[src/rtl/vec_lsu_if.sv]
// Bus bundle between the execute-stage control/memory side and the load/store unit.
interface vec_lsu_if #(
    parameter int unsigned VLEN   = 64,
    parameter int unsigned DATA_W = 32,
    parameter int unsigned ADDR_W = 32
);
    logic              start;
    logic [1:0]        op;
    logic [ADDR_W-1:0] base_addr;
    logic [ADDR_W-1:0] stride;
    logic [DATA_W-1:0] st_scalar;
    logic [VLEN-1:0]   st_vec;
    logic [DATA_W-1:0] mem_rdata;
    logic [ADDR_W-1:0] mem_addr;
    logic [DATA_W-1:0] mem_wdata;
    logic              mem_we;
    logic              busy;
    logic              done;
    logic [DATA_W-1:0] ld_scalar;
    logic [VLEN-1:0]   ld_vec;

    // Control unit and memory side
    modport master (
        output start, op, base_addr, stride, st_scalar, st_vec, mem_rdata,
        input  mem_addr, mem_wdata, mem_we, busy, done, ld_scalar, ld_vec
    );

    // Load/store unit side
    modport slave (
        input  start, op, base_addr, stride, st_scalar, st_vec, mem_rdata,
        output mem_addr, mem_wdata, mem_we, busy, done, ld_scalar, ld_vec
    );
endinterface

[src/rtl/vec_lsu.sv]
// Scalar/vector load-store unit: one DATA_W memory beat per element, strided
// addressing, start/busy/done handshake. All outputs are registered.
module vec_lsu #(
    parameter int unsigned VLEN    = 64,
    parameter int unsigned DATA_W  = 32,
    parameter int unsigned ADDR_W  = 32,
    parameter int unsigned MEM_LAT = 1
) (
    input logic       clk,
    input logic       reset,
    vec_lsu_if.slave  bus
);
    localparam int unsigned N     = VLEN / DATA_W;
    localparam int unsigned KW    = (N > 1) ? $clog2(N) : 1;
    localparam int unsigned WLAST = (MEM_LAT > 0) ? MEM_LAT - 1 : 0;

    typedef enum logic [1:0] {IDLE, ADDR, WAIT, FIN} state_t;

    state_t            state;
    logic [1:0]        op_r;
    logic [ADDR_W-1:0] stride_r;
    logic [VLEN-1:0]   st_vec_r;
    logic [VLEN-1:0]   buf_r;
    logic [KW-1:0]     k;
    logic [2:0]        wcnt;

    logic [ADDR_W-1:0] mem_addr_r;
    logic [DATA_W-1:0] mem_wdata_r;
    logic              mem_we_r;
    logic              busy_r;
    logic              done_r;
    logic [DATA_W-1:0] ld_scalar_r;
    logic [VLEN-1:0]   ld_vec_r;

    logic              accept;
    logic              beat_end;
    logic              last_beat;
    logic [KW-1:0]     k_inc;
    logic [ADDR_W-1:0] addr_nxt;
    logic [DATA_W-1:0] wdata_nxt;
    logic [VLEN-1:0]   buf_nxt;

    assign bus.mem_addr  = mem_addr_r;
    assign bus.mem_wdata = mem_wdata_r;
    assign bus.mem_we    = mem_we_r;
    assign bus.busy      = busy_r;
    assign bus.done      = done_r;
    assign bus.ld_scalar = ld_scalar_r;
    assign bus.ld_vec    = ld_vec_r;

    // Beat bookkeeping: end-of-beat detection, next element address/data, buffer merge
    always_comb begin
        accept    = bus.start && (state == IDLE || state == FIN);
        last_beat = !op_r[1] || (k == KW'(N - 1));
        k_inc     = (k == KW'(N - 1)) ? '0 : k + KW'(1);
        addr_nxt  = mem_addr_r + stride_r;
        wdata_nxt = st_vec_r[32'(k_inc) * DATA_W +: DATA_W];
        buf_nxt   = buf_r;
        buf_nxt[32'(k) * DATA_W +: DATA_W] = bus.mem_rdata;
        beat_end  = 1'b0;
        if (state == ADDR) begin
            beat_end = op_r[0] || (MEM_LAT == 0);
        end else if (state == WAIT) begin
            beat_end = (wcnt == 3'(WLAST));
        end
    end

    // FSM and registered outputs
    always_ff @(posedge clk) begin
        if (!reset) begin
            state       <= IDLE;
            op_r        <= '0;
            stride_r    <= '0;
            st_vec_r    <= '0;
            buf_r       <= '0;
            k           <= '0;
            wcnt        <= '0;
            mem_addr_r  <= '0;
            mem_wdata_r <= '0;
            mem_we_r    <= 1'b0;
            busy_r      <= 1'b0;
            done_r      <= 1'b0;
            ld_scalar_r <= '0;
            ld_vec_r    <= '0;
        end else if (accept) begin
            // Latch the request; first beat is driven in the next cycle
            state       <= ADDR;
            op_r        <= bus.op;
            stride_r    <= bus.stride;
            st_vec_r    <= bus.st_vec;
            k           <= '0;
            wcnt        <= '0;
            busy_r      <= 1'b1;
            done_r      <= 1'b0;
            mem_addr_r  <= bus.base_addr;
            mem_we_r    <= bus.op[0];
            mem_wdata_r <= !bus.op[0] ? '0 :
                           (bus.op[1] ? bus.st_vec[DATA_W-1:0] : bus.st_scalar);
        end else begin
            case (state)
                ADDR: begin
                    if (!beat_end) begin
                        state <= WAIT;
                        wcnt  <= '0;
                    end
                end
                WAIT: begin
                    if (!beat_end) begin
                        wcnt <= wcnt + 3'd1;
                    end
                end
                FIN: begin
                    state  <= IDLE;
                    done_r <= 1'b0;
                end
                default: ;
            endcase

            if (beat_end) begin
                if (!op_r[0]) begin
                    buf_r <= buf_nxt;
                end
                if (last_beat) begin
                    state       <= FIN;
                    busy_r      <= 1'b0;
                    done_r      <= 1'b1;
                    mem_addr_r  <= '0;
                    mem_wdata_r <= '0;
                    mem_we_r    <= 1'b0;
                    if (!op_r[0]) begin
                        if (op_r[1]) begin
                            ld_vec_r <= buf_nxt;
                        end else begin
                            ld_scalar_r <= bus.mem_rdata;
                        end
                    end
                end else begin
                    state       <= ADDR;
                    k           <= k_inc;
                    mem_addr_r  <= addr_nxt;
                    mem_wdata_r <= op_r[0] ? wdata_nxt : '0;
                end
            end
        end
    end
endmodule

[src/flat_wrapper.sv]
// flat-port wrapper written by rule: the top's interface ports become plain ports
module vec_lsu_flat 
#(
    parameter int unsigned VLEN    = 64,
    parameter int unsigned DATA_W  = 32,
    parameter int unsigned ADDR_W  = 32,
    parameter int unsigned MEM_LAT = 1
)
  (clk, reset, bus_start, bus_op, bus_base_addr, bus_stride, bus_st_scalar, bus_st_vec, bus_mem_rdata, bus_mem_addr, bus_mem_wdata, bus_mem_we, bus_busy, bus_done, bus_ld_scalar, bus_ld_vec);
  vec_lsu_if #(.VLEN(VLEN), .DATA_W(DATA_W), .ADDR_W(ADDR_W)) bus_i ();
  input logic clk;
  input logic reset;
  input wire logic [$bits(bus_i.start)-1:0] bus_start;
  input wire logic [$bits(bus_i.op)-1:0] bus_op;
  input wire logic [$bits(bus_i.base_addr)-1:0] bus_base_addr;
  input wire logic [$bits(bus_i.stride)-1:0] bus_stride;
  input wire logic [$bits(bus_i.st_scalar)-1:0] bus_st_scalar;
  input wire logic [$bits(bus_i.st_vec)-1:0] bus_st_vec;
  input wire logic [$bits(bus_i.mem_rdata)-1:0] bus_mem_rdata;
  output wire logic [$bits(bus_i.mem_addr)-1:0] bus_mem_addr;
  output wire logic [$bits(bus_i.mem_wdata)-1:0] bus_mem_wdata;
  output wire logic [$bits(bus_i.mem_we)-1:0] bus_mem_we;
  output wire logic [$bits(bus_i.busy)-1:0] bus_busy;
  output wire logic [$bits(bus_i.done)-1:0] bus_done;
  output wire logic [$bits(bus_i.ld_scalar)-1:0] bus_ld_scalar;
  output wire logic [$bits(bus_i.ld_vec)-1:0] bus_ld_vec;
  assign bus_i.start = bus_start;
  assign bus_i.op = bus_op;
  assign bus_i.base_addr = bus_base_addr;
  assign bus_i.stride = bus_stride;
  assign bus_i.st_scalar = bus_st_scalar;
  assign bus_i.st_vec = bus_st_vec;
  assign bus_i.mem_rdata = bus_mem_rdata;
  assign bus_mem_addr = bus_i.mem_addr;
  assign bus_mem_wdata = bus_i.mem_wdata;
  assign bus_mem_we = bus_i.mem_we;
  assign bus_busy = bus_i.busy;
  assign bus_done = bus_i.done;
  assign bus_ld_scalar = bus_i.ld_scalar;
  assign bus_ld_vec = bus_i.ld_vec;
  vec_lsu #(.VLEN(VLEN), .DATA_W(DATA_W), .ADDR_W(ADDR_W), .MEM_LAT(MEM_LAT)) u_core (.clk(clk), .reset(reset), .bus(bus_i));
endmodule
[config.mk]
export PLATFORM = ihp-sg13g2
export DESIGN_NAME = vec_lsu_flat
export DESIGN_NICKNAME = d
export VERILOG_FILES = /design/src/rtl/vec_lsu_if.sv /design/src/rtl/vec_lsu.sv /design/src/flat_wrapper.sv
export SDC_FILE = /design/constraint.sdc
export NUM_CORES = 1
export LEC_CHECK = 0
export ABC_AREA = 1
export BUFFER_PORTS_ARGS = -buffer_cell sg13g2_buf_2
export CORE_ASPECT_RATIO = 0.75
export CORE_UTILIZATION = 49
export CTS_CLUSTER_SIZE = 7
export DETAILED_ROUTE_END_ITERATION = 6
export MAX_ROUTING_LAYER = Metal4
export PLACE_DENSITY = 0.78
export SLEW_MARGIN = 20
export SYNTH_ARGS = -nofsm -noshare
export SYNTH_HDL_FRONTEND = slang
export SYNTH_SLANG_ARGS = --single-unit
[constraint.sdc]
create_clock -name clk -period 3.1 [get_ports clk]
set_input_delay 0.155 -clock clk [delete_from_list [all_inputs] [get_ports clk]]
set_output_delay 0.155 -clock clk [all_outputs]
set_load 0.02 [all_outputs]
==> run_results.csv, run 1 <==
group,metric,value,unit
worst_setup_path,cp_num_buf_inv,1,
floorplan,initial_core_util,50.11,%
floorplan,n_tap_cell,0,
clocking,clock_path_buffers,3,
final_layout,n_fill_cell,2571,
worst_hold_path,hold_class,"input port to flop",
power,power_density,304.3,nW/um^2
routing,initialDrtViolationCount,870,
timing,skew,9.286,ps
timing,layout_setup_ws,-360.6,ps
worst_setup_path,reg2reg_depth,35,
placement,dp_slack,-165.1,ps
clocking,clockRootBuffer,"buf_8",
worst_hold_path,hold_start,"bus_mem_rdata[18]",
routing,wire_per_inst,25.69,um
routing,wl_metal3,27770,um
routing,ant_nets,0,
final_layout,final_area,35100,sq um
timing,relSlewSlack,73.00,%
floorplan,die_x,302.4,um
synth,yosys.area.top_type_share,55.73,%
timing,drv_fanout,0,
worst_setup_path,critical-path-top-delay-family,"simple AND/OR/NAND/NOR gates",
grt,grt_pass1_wl,99550,um
synth,yosysSeqAreaShare,55.73,%
worst_setup_path,r2r_setup_slack,-360,ps
timing,setup_viol,7,
outcome,violations,"negative setup slack",
clocking,cts_sinks,299,
worst_setup_path,path_class,"flop to flop",
timing,finalMaxSlewViolations,0,
final_layout,drive_gt1_share,18.16,%
final_layout,seq_area,14650,sq um
outcome,outcome,"finished with violations",
worst_hold_path,hold_depth,3,
floorplan,core,52460,sq um
worst_setup_path,cp_slowest_cell,"dfrbpq_2",
final_layout,antennaDiodeCount,0,
placement,post_dp_cell_area,32110,sq um
job,maxCapViolations,0,
timing,hold_viol,0,
placement,portBuffers,359,
synth,synth_warnings,1,
floorplan,dieHeight,235.6,um
timing,period_share,111.6,%
timing,fmax,289.0,MHz
clocking,numCtsBuffers,52,
final_layout,area_growth,33.53,%
worst_setup_path,worstPathArrival,3650,ps
clocking,cts_tree,"done",
routing,vias_per_cell,5.541,
routing,drt-total-wl,65070,um
grt,grt_antenna_before_repair,0,
worst_setup_path,max_stage_delay,190,ps
synth,synth_top_area_cell,"dfrbpq_1",
placement,place_hpwl,51430,um
grt,grt_max_degree,9,
routing,wl_metal4,2548,um
clocking,htreeDepth,3,
worst_setup_path,cp-end-kind,"flop",
synth,netlist_top_cells_area,"dfrbpq_1 56%, a21oi_1 12%, o21ai_1 10%, nand2_1 4.7%, inv_1 4.6%",
grt,grt_usage,16.20,%
worst_setup_path,timing.rr.start,"u_core.stride_r[0]",
routing,wl_metal2,34750,um
worst_setup_path,crit_required,3290,ps
timing,timing.final.crit_period,3461,ps
floorplan,die_area,71250,sq um
grt,first_global_vias,14434,
synth,synth.distinct_cells,27,
timing,worstMarginPinSlew,676.9,ps
synth,syn-mean-instance-area,15.53,sq um
power,p_leak,1307,nW
clocking,path_clk_slew,30,ps
routing,vias,14036,
routing,first_pass_iters,5,
clocking,clock_latency,330,ps
floorplan,io_pins,360,
placement,place.gp.congestion,0.7327,
floorplan,rows,52,
worst_hold_path,whs_endpoint,"u_core.buf_r[18]",
synth,syn_area,26290,sq um
worst_setup_path,crit_path_start_kind,"flop",
final_layout,fin_nets,2726,
worst_setup_path,regToRegEndpoint,"u_core.bus.mem_addr[30]",
synth,synth_cells,1692,
timing,rsz0062_at_grt,"yes",
power,peakVddDrop,11.10,mV
synth,synth-seq-cells,299,
routing,drc,0,
grt,grt-ovfl-total,0,
worst_setup_path,crit_fanout,3,
final_layout,multi_input_area,9571,sq um
## stage by stage
stage | total power, mW | std cells | setup TNS (ps) | hold WS (ps) | util, %
after floorplan | 6.531 | 1990 | 0 | 266.0 | -
after global placement | 6.979 | 2406 | 0 | 273.7 | 61.21
after detailed placement | 7.022 | 2406 | -352.5 | 277.7 | 61.21
after CTS | 10.67 | 2547 | -49.76 | 0.5078 | 66.99
after global routing | 10.99 | 2533 | -3940 | 1.229 | 66.91
final | 10.68 | 2533 | -1723 | 30.90 | 66.91
## worst max-delay path by stage
stage	endpoint	startpoint	slack (ps)	depth (start not counted)
after floorplan	u_core.bus.mem_addr[31]	u_core.bus.mem_addr[0]	80	36
after global placement	u_core.bus.mem_addr[31]	u_core.stride_r[0]	9	36
after detailed placement	u_core.bus.mem_addr[31]	u_core.stride_r[0]	-170	36
after CTS	u_core.bus.mem_addr[31]	u_core.stride_r[0]	-30	36
after global routing	u_core.bus.mem_addr[31]	u_core.stride_r[0]	-630	37
final	u_core.bus.mem_addr[30]	u_core.stride_r[0]	-360	35
## synthesized netlist by cell type
library cell,count
tiehi,1
nor2_2,1
buf_8,1
dfrbpq_1,299
nand4_1,1
mux2_1,14
a21o_1,5
a21oi_1,350
inv_1,220
nand2b_1,11
nor2b_1,13
buf_2,1
nor2_1,54
nand2b_2,1
nand2_1,170
a22oi_1,27
or2_2,1
nand3_1,35
nor3_1,21
o21ai_1,293
nand3b_1,12
nand2_2,20
a21oi_2,2
buf_1,118
xor2_1,18
xnor2_1,2
nor4_1,1
## logic make-up (layout without fill, tap and decap cells)
group | Yosys count | after routing | synth area share [%]
buf+inv | 340 | 883 | 7.938
mux | 14 | 14 | 0.9664
flops | 299 | 299 | 55.73
simple gates | 341 | 341 | 10.58
other cells | 1 | 299 | 0.02761
xor+xnor | 20 | 20 | 1.104
compound gates | 677 | 677 | 23.66
## layer usage
| metal | vias up | global-route usage, % | share of wire (%) |
|---|---|---|---|
| Metal1 | 7278 | - | - |
| Metal2 | 6357 | 29.34 | 53 |
| Metal3 | 401 | 18.17 | 43 |
| Metal4 | 0 | 0.4766 | 3.9 |
| Metal5 | - | - | 0 |
## layout by cell type (no fill, tap or decap), drive strengths merged
cell type and instances:
a21oi 352, dfrbpq 299, nor4 1, nor2 55
dlygate4sd3 5, or2 1, a22oi 27, mux2 14
tiehi 299, inv 221, o21ai 293, nand4 1
a21o 5, nor2b 13, xor2 18, nand3 35
nand3b 12, nand2b 12, buf 657, nand2 190
xnor2 2, nor3 21
## cell type report
class,count,share of cell area [%]
Timing Repair Buffer,605,14.55
Multi-Input combinational cell,1052,27.27
Clock inverter,1,0.02068
Sequential cell,299,41.75
Tie cell,299,6.183
Clock buffer,57,6.808
Inverter,220,3.412
## where the power goes
group	switching (mW)	internal [mW]
clock	1.20	2.45
sequential	0.140	5.69
combinational	0.772	0.425
## repair_timing
action	in CTS	in global routing
setup buffers	81	13
endpoints found under the hold margin	3	3
pin swaps	3	1
gates resized for setup	6	10
setup endpoints to repair	3	14
hold buffers	2	3
## tightest hold or removal path, delay by kind of cell
kind | cells | cell delay, ps
buffers and inverters | 2 | 110
AOI/OAI and AO/OA | 1 | 50
## registers in the layout, summed over array words and instances (netlist names)
name,count
u_core.bus.ld_vec,64
u_core.st_vec_r,64
u_core.buf_r,32
u_core.bus.ld_scalar,32
u_core.bus.mem_addr,32
u_core.bus.mem_wdata,32
u_core.stride_r,32
u_core.wcnt,3
u_core.op_r,2
u_core.state,2
u_core.bus.busy,1
u_core.bus.done,1
u_core.bus.mem_we,1
u_core.k,1
No activity file was read; power rests on OpenSTA's default activity.
==> inputs of run 2 (changes only) <==
TNS_END_PERCENT = 30   (was not set)
==> run_results.csv, run 2 (synthesis results as in run 1) <==
group,metric,value,unit
outcome,outcome,"finished with violations",
outcome,violations,"negative setup slack",
final_layout,final_cell_mix,"365 x buf_2, 348 x a21oi_1, 299 x tiehi",
final_layout,seq_area,14650,sq um
floorplan,io_pins,360,
floorplan,die_area,71250,sq um
power,peakVddDrop,11.10,mV
power,p_leak,1305,nW
clocking,numCtsBuffers,52,
worst_setup_path,r2r_setup_slack,-300,ps
grt,grt_pass1_wl,99500,um
timing,hold_viol,0,
grt,grt_usage,16.18,%
placement,place_inst,2406,
job,maxCapViolations,0,
final_layout,fin_nets,2736,
worst_hold_path,whs_endpoint,"u_core.buf_r[18]",
grt,grt_max_degree,9,
timing,layout_setup_ws,-303.2,ps
clocking,cts_tree,"done",
worst_hold_path,hold_start,"bus_mem_rdata[18]",
final_layout,drive_gt1_share,17.97,%
worst_setup_path,worstPathArrival,3600,ps
clocking,clock_path_buffers,3,
timing,finalMaxSlewViolations,0,
worst_setup_path,timing.rr.start,"u_core.stride_r[0]",
routing,drt-total-wl,65070,um
timing,worstMarginPinSlew,674.4,ps
final_layout,final_core_util,67.02,%
timing,drv_fanout,0,
final_layout,multi_input_area,9562,sq um
timing,skew,10.45,ps
final_layout,n_fill_cell,2562,
floorplan,core,52460,sq um
timing,fin_tns_setup,-1962,ps
floorplan,n_tap_cell,0,
grt,first_global_vias,14436,
routing,vias,14080,
final_layout,antennaDiodeCount,0,
worst_setup_path,cp-end-kind,"flop",
clocking,clock_latency,330,ps
worst_setup_path,critPathMostFrequentCell,"nand2_2",
grt,grt_antenna_before_repair,0,
placement,place.gp.congestion,0.7327,
final_layout,area_growth,33.76,%
clocking,htreeDepth,3,
timing,period_share,109.8,%
worst_setup_path,crit_fanout,3,
clocking,path_clk_slew,30,ps
worst_hold_path,hold_class,"input port to flop",
floorplan,rows,52,
floorplan,die_x,302.4,um
routing,first_pass_iters,7,
routing,wire_per_inst,25.59,um
placement,portBuffers,359,
worst_setup_path,regToRegEndpoint,"u_core.bus.mem_addr[31]",
final_layout,finalNonFillerCells,2543,
placement,place_hpwl,51430,um
worst_setup_path,max_stage_delay,190,ps
timing,hold-worst-slack,30.71,ps
floorplan,initial_core_util,50.11,%
clocking,clockRootBuffer,"buf_8",
clocking,cts_sinks,299,
timing,rsz0062_at_grt,"yes",
routing,vias_per_cell,5.537,
timing,setup_viol,8,
routing,initialDrtViolationCount,903,
power,power_density,303.6,nW/um^2
worst_setup_path,crit_required,3290,ps
timing,relSlewSlack,73.10,%
routing,ant_nets,0,
final_layout,layout_commonest_cell,"buf_2",
worst_setup_path,path_class,"flop to flop",
worst_setup_path,cp_slowest_cell,"dfrbpq_2",
worst_setup_path,crit_path_start_kind,"flop",
worst_setup_path,reg2reg_depth,37,
routing,drc,0,
grt,grt-ovfl-total,0,
floorplan,dieHeight,235.6,um
timing,fmax,293.8,MHz
timing,timing.final.crit_period,3403,ps
worst_hold_path,hold_depth,3,
run 2: cell types whose count changed in the layout (fill, tap and decap cells not counted):
cell	change
a21oi_1	+1
nor2_2	-1
buf_2	-1
buf_1	+11
a21oi_2	-1
nor2_1	+1
run 2: through the flow:
step	area, sq um	power (mW)	worst slack, ps
finish	35160	10.67	-303.2
global placement	32110	6.979	9.149
floorplan	28450	6.531	77.43
CTS	35140	10.67	-30.38
detailed placement	32110	7.022	-165.1
global route	35160	10.99	-629.2
run 2: layer usage:
metal	vias up	track usage, %	wire length (um)
Metal4	0	0.4399	2486
Metal2	6402	29.32	34790
Metal1	7287	-	-
Metal3	391	18.18	27800
Metal5	-	-	0
run 2: critical path, delay by kind of cell (launching register included):
family          cells  cell delay, ps
flops               1             190
simple gates       34            2790
buf+inv             1             110
compound gates      2             200
run 2: timing repair:
item,CTS,global route
hold endpoints to repair,3,3
hold buffers,2,3
gates cloned,0,0
setup endpoints to repair,3,14
setup buffers,80,11
gates resized for setup,6,7
pin swaps,3,0
run 2: worst max path at each step:
stage	end	from	slack, ps	depth (start not counted)
5_1_grt	u_core.bus.mem_addr[31]	u_core.stride_r[0]	-630	37
2_1_floorplan	u_core.bus.mem_addr[31]	u_core.bus.mem_addr[0]	80	36
3_5_place_dp	u_core.bus.mem_addr[31]	u_core.stride_r[0]	-170	36
4_1_cts	u_core.bus.mem_addr[31]	u_core.stride_r[0]	-30	36
3_3_place_gp	u_core.bus.mem_addr[31]	u_core.stride_r[0]	9	36
6_report	u_core.bus.mem_addr[31]	u_core.stride_r[0]	-300	37
run 2: final cells by class:
type / instances / share of cell area [%]
Multi-Input combinational cell: 1052 / 27.20
Tie cell: 299 / 6.172
Clock inverter: 1 / 0.02064
Clock buffer: 57 / 6.796
Timing Repair Buffer: 615 / 14.73
Sequential cell: 299 / 41.68
Inverter: 220 / 3.406
run 2: power breakdown:
group	internal, mW	switching (mW)	total, mW
sequential	5.69	0.140	5.83
clock	2.45	1.20	3.65
combinational	0.425	0.770	1.20
==> inputs of run 3 (changes only) <==
BUFFER_PORTS_ARGS = not set   (was -buffer_cell sg13g2_buf_2)
CORE_UTILIZATION = 61   (was 49)
DONT_BUFFER_PORTS = 1   (was not set)
PLACE_DENSITY = 0.81   (was 0.78)
SKIP_LAST_GASP = 1   (was not set)
clock period = 3.74 ns   (was 3.1 ns; I/O delays follow)
==> run_results.csv, run 3 (synthesis results as in run 1) <==
group,metric,value,unit
clocking,path_clk_slew,30,ps
worst_setup_path,crit_required,3930,ps
routing,ant_nets,0,
floorplan,io_pins,360,
final_layout,fin_nets,2325,
grt,grt_usage,17.62,%
final_layout,drive_gt1_share,4.034,%
clocking,htreeDepth,3,
floorplan,die_x,274.7,um
grt,grt_max_degree,265,
power,power_density,269.7,nW/um^2
timing,period_share,91.72,%
timing,worstMarginPinSlew,530.7,ps
final_layout,final_cell_mix,"350 x a21oi_1, 299 x tiehi, 297 x dfrbpq_1",
worst_setup_path,crit_fanout,4,
clocking,cts_tree,"done",
placement,place.gp.congestion,0.7334,
worst_setup_path,worstPathArrival,3620,ps
clocking,clockRootBuffer,"buf_8",
outcome,outcome,"finished with violations",
routing,top_layer,"Metal4",
worst_setup_path,cp-end-kind,"flop",
job,maxCapViolations,0,
timing,drv_fanout,0,
worst_setup_path,cp_slowest_cell,"dfrbpq_1",
worst_setup_path,crit_path_start_kind,"flop",
floorplan,n_tap_cell,0,
outcome,violations,"negative hold slack",
placement,place_inst,1988,
final_layout,antennaDiodeCount,0,
timing,skew,12.41,ps
power,peakVddDrop,4.088,mV
power,p_leak,868.7,nW
timing,fin_tns_setup,0,ps
grt,grt_antenna_before_repair,0,
timing,relSlewSlack,78.83,%
routing,first_pass_iters,5,
routing,drt-total-wl,60280,um
routing,wl_metal4,2158,um
worst_hold_path,hold_class,"input port to flop",
routing,vias,12828,
routing,initialDrtViolationCount,876,
floorplan,initial_core_util,61.89,%
floorplan,core,42470,sq um
placement,place_hpwl,44480,um
final_layout,layout_commonest_cell,"a21oi_1",
routing,drc,0,
worst_setup_path,max_stage_delay,280,ps
clocking,cts_sinks,299,
clocking,numCtsBuffers,52,
worst_setup_path,cp_num_buf_inv,0,
timing,hold-worst-slack,-10.13,ps
routing,vias_per_cell,6.017,
worst_setup_path,critPathMostFrequentCell,"nand3_1",
final_layout,n_fill_cell,1755,
final_layout,area_growth,22.38,%
clocking,clock_latency,320,ps
grt,first_global_vias,12484,
final_layout,finalNonFillerCells,2132,
floorplan,die_area,59000,sq um
timing,fmax,291.5,MHz
timing,timing.final.crit_period,3430,ps
worst_setup_path,path_class,"flop to flop",
grt,grt-ovfl-total,0,
worst_setup_path,critical-path-top-delay-family,"simple AND/OR/NAND/NOR gates",
placement,portBuffers,0,
routing,wl_metal3,26150,um
grt,grt_pass1_wl,88530,um
clocking,clock_path_buffers,3,
timing,hold_viol,7,
routing,wire_per_inst,28.27,um
timing,setup_viol,0,
routing,wl_metal2,31970,um
timing,finalMaxSlewViolations,0,
floorplan,rows,47,
floorplan,dieHeight,214.8,um
==> run 3: cell count changes in the layout (fill, tap and decap cells not counted), sizes merged <==
| cell | change |
|---|---|
| dlygate4sd3 | +75 |
| buf | -486 |
==> run 3: repair_timing <==
action	4_1_cts	5_1_grt
gates resized for setup	0	2
hold buffers	40	40
endpoints found under the hold margin	62	45
setup buffers	0	6
endpoints found under the setup margin	0	4
==> run 3: layout make-up <==
class                   instances  area (sq um)  area share (%)
clock inverters                 1         7.258         0.02256
tie cells                     299          2170           6.746
inverters                     220          1198           3.723
multi-input cells            1052          9544           29.67
clock buffers                  57          2390           7.428
flip-flops and latches        299         14650           45.55
repair buffers                204          2208           6.864
==> run 3: per-layer routing <==
| metal | GRT usage, % | vias to the layer above |
|---|---|---|
| Metal5 | - | - |
| Metal4 | 0.1493 | 0 |
| Metal3 | 19.96 | 354 |
| Metal2 | 32.02 | 6028 |
| Metal1 | - | 6446 |
==> run 3: power breakdown <==
part	total, mW	switching (mW)	internal [mW]
logic	0.728	0.461	0.268
registers	4.93	0.211	4.72
clock network	3.02	0.989	2.03
total	8.68	1.66	7.01
==> run 3: path summary, 6_finish.rpt <==
check,slack [ps],startpoint,end,depth (start not counted)
setup / recovery,310,u_core.bus.mem_addr[2],u_core.bus.mem_addr[30],33
hold / removal,-10,reset,u_core.st_vec_r[36],2
setup reg to reg,310,u_core.bus.mem_addr[2],u_core.bus.mem_addr[30],33
hold reg to reg,280,u_core.buf_r[16],u_core.bus.ld_vec[16],2
==> run 3: stage by stage <==
step | setup WS [ps] | area [sq um] | util [%] | total power, mW
after floorplan | 717.4 | 28450 | - | 5.413
after global placement | 395.6 | 28420 | 66.91 | 5.569
after detailed placement | 239.2 | 28420 | 66.91 | 5.603
after CTS | 162.3 | 31470 | 74.10 | 8.629
after global routing | -44.65 | 32170 | 75.75 | 8.915
final | 309.7 | 32170 | 75.75 | 8.675
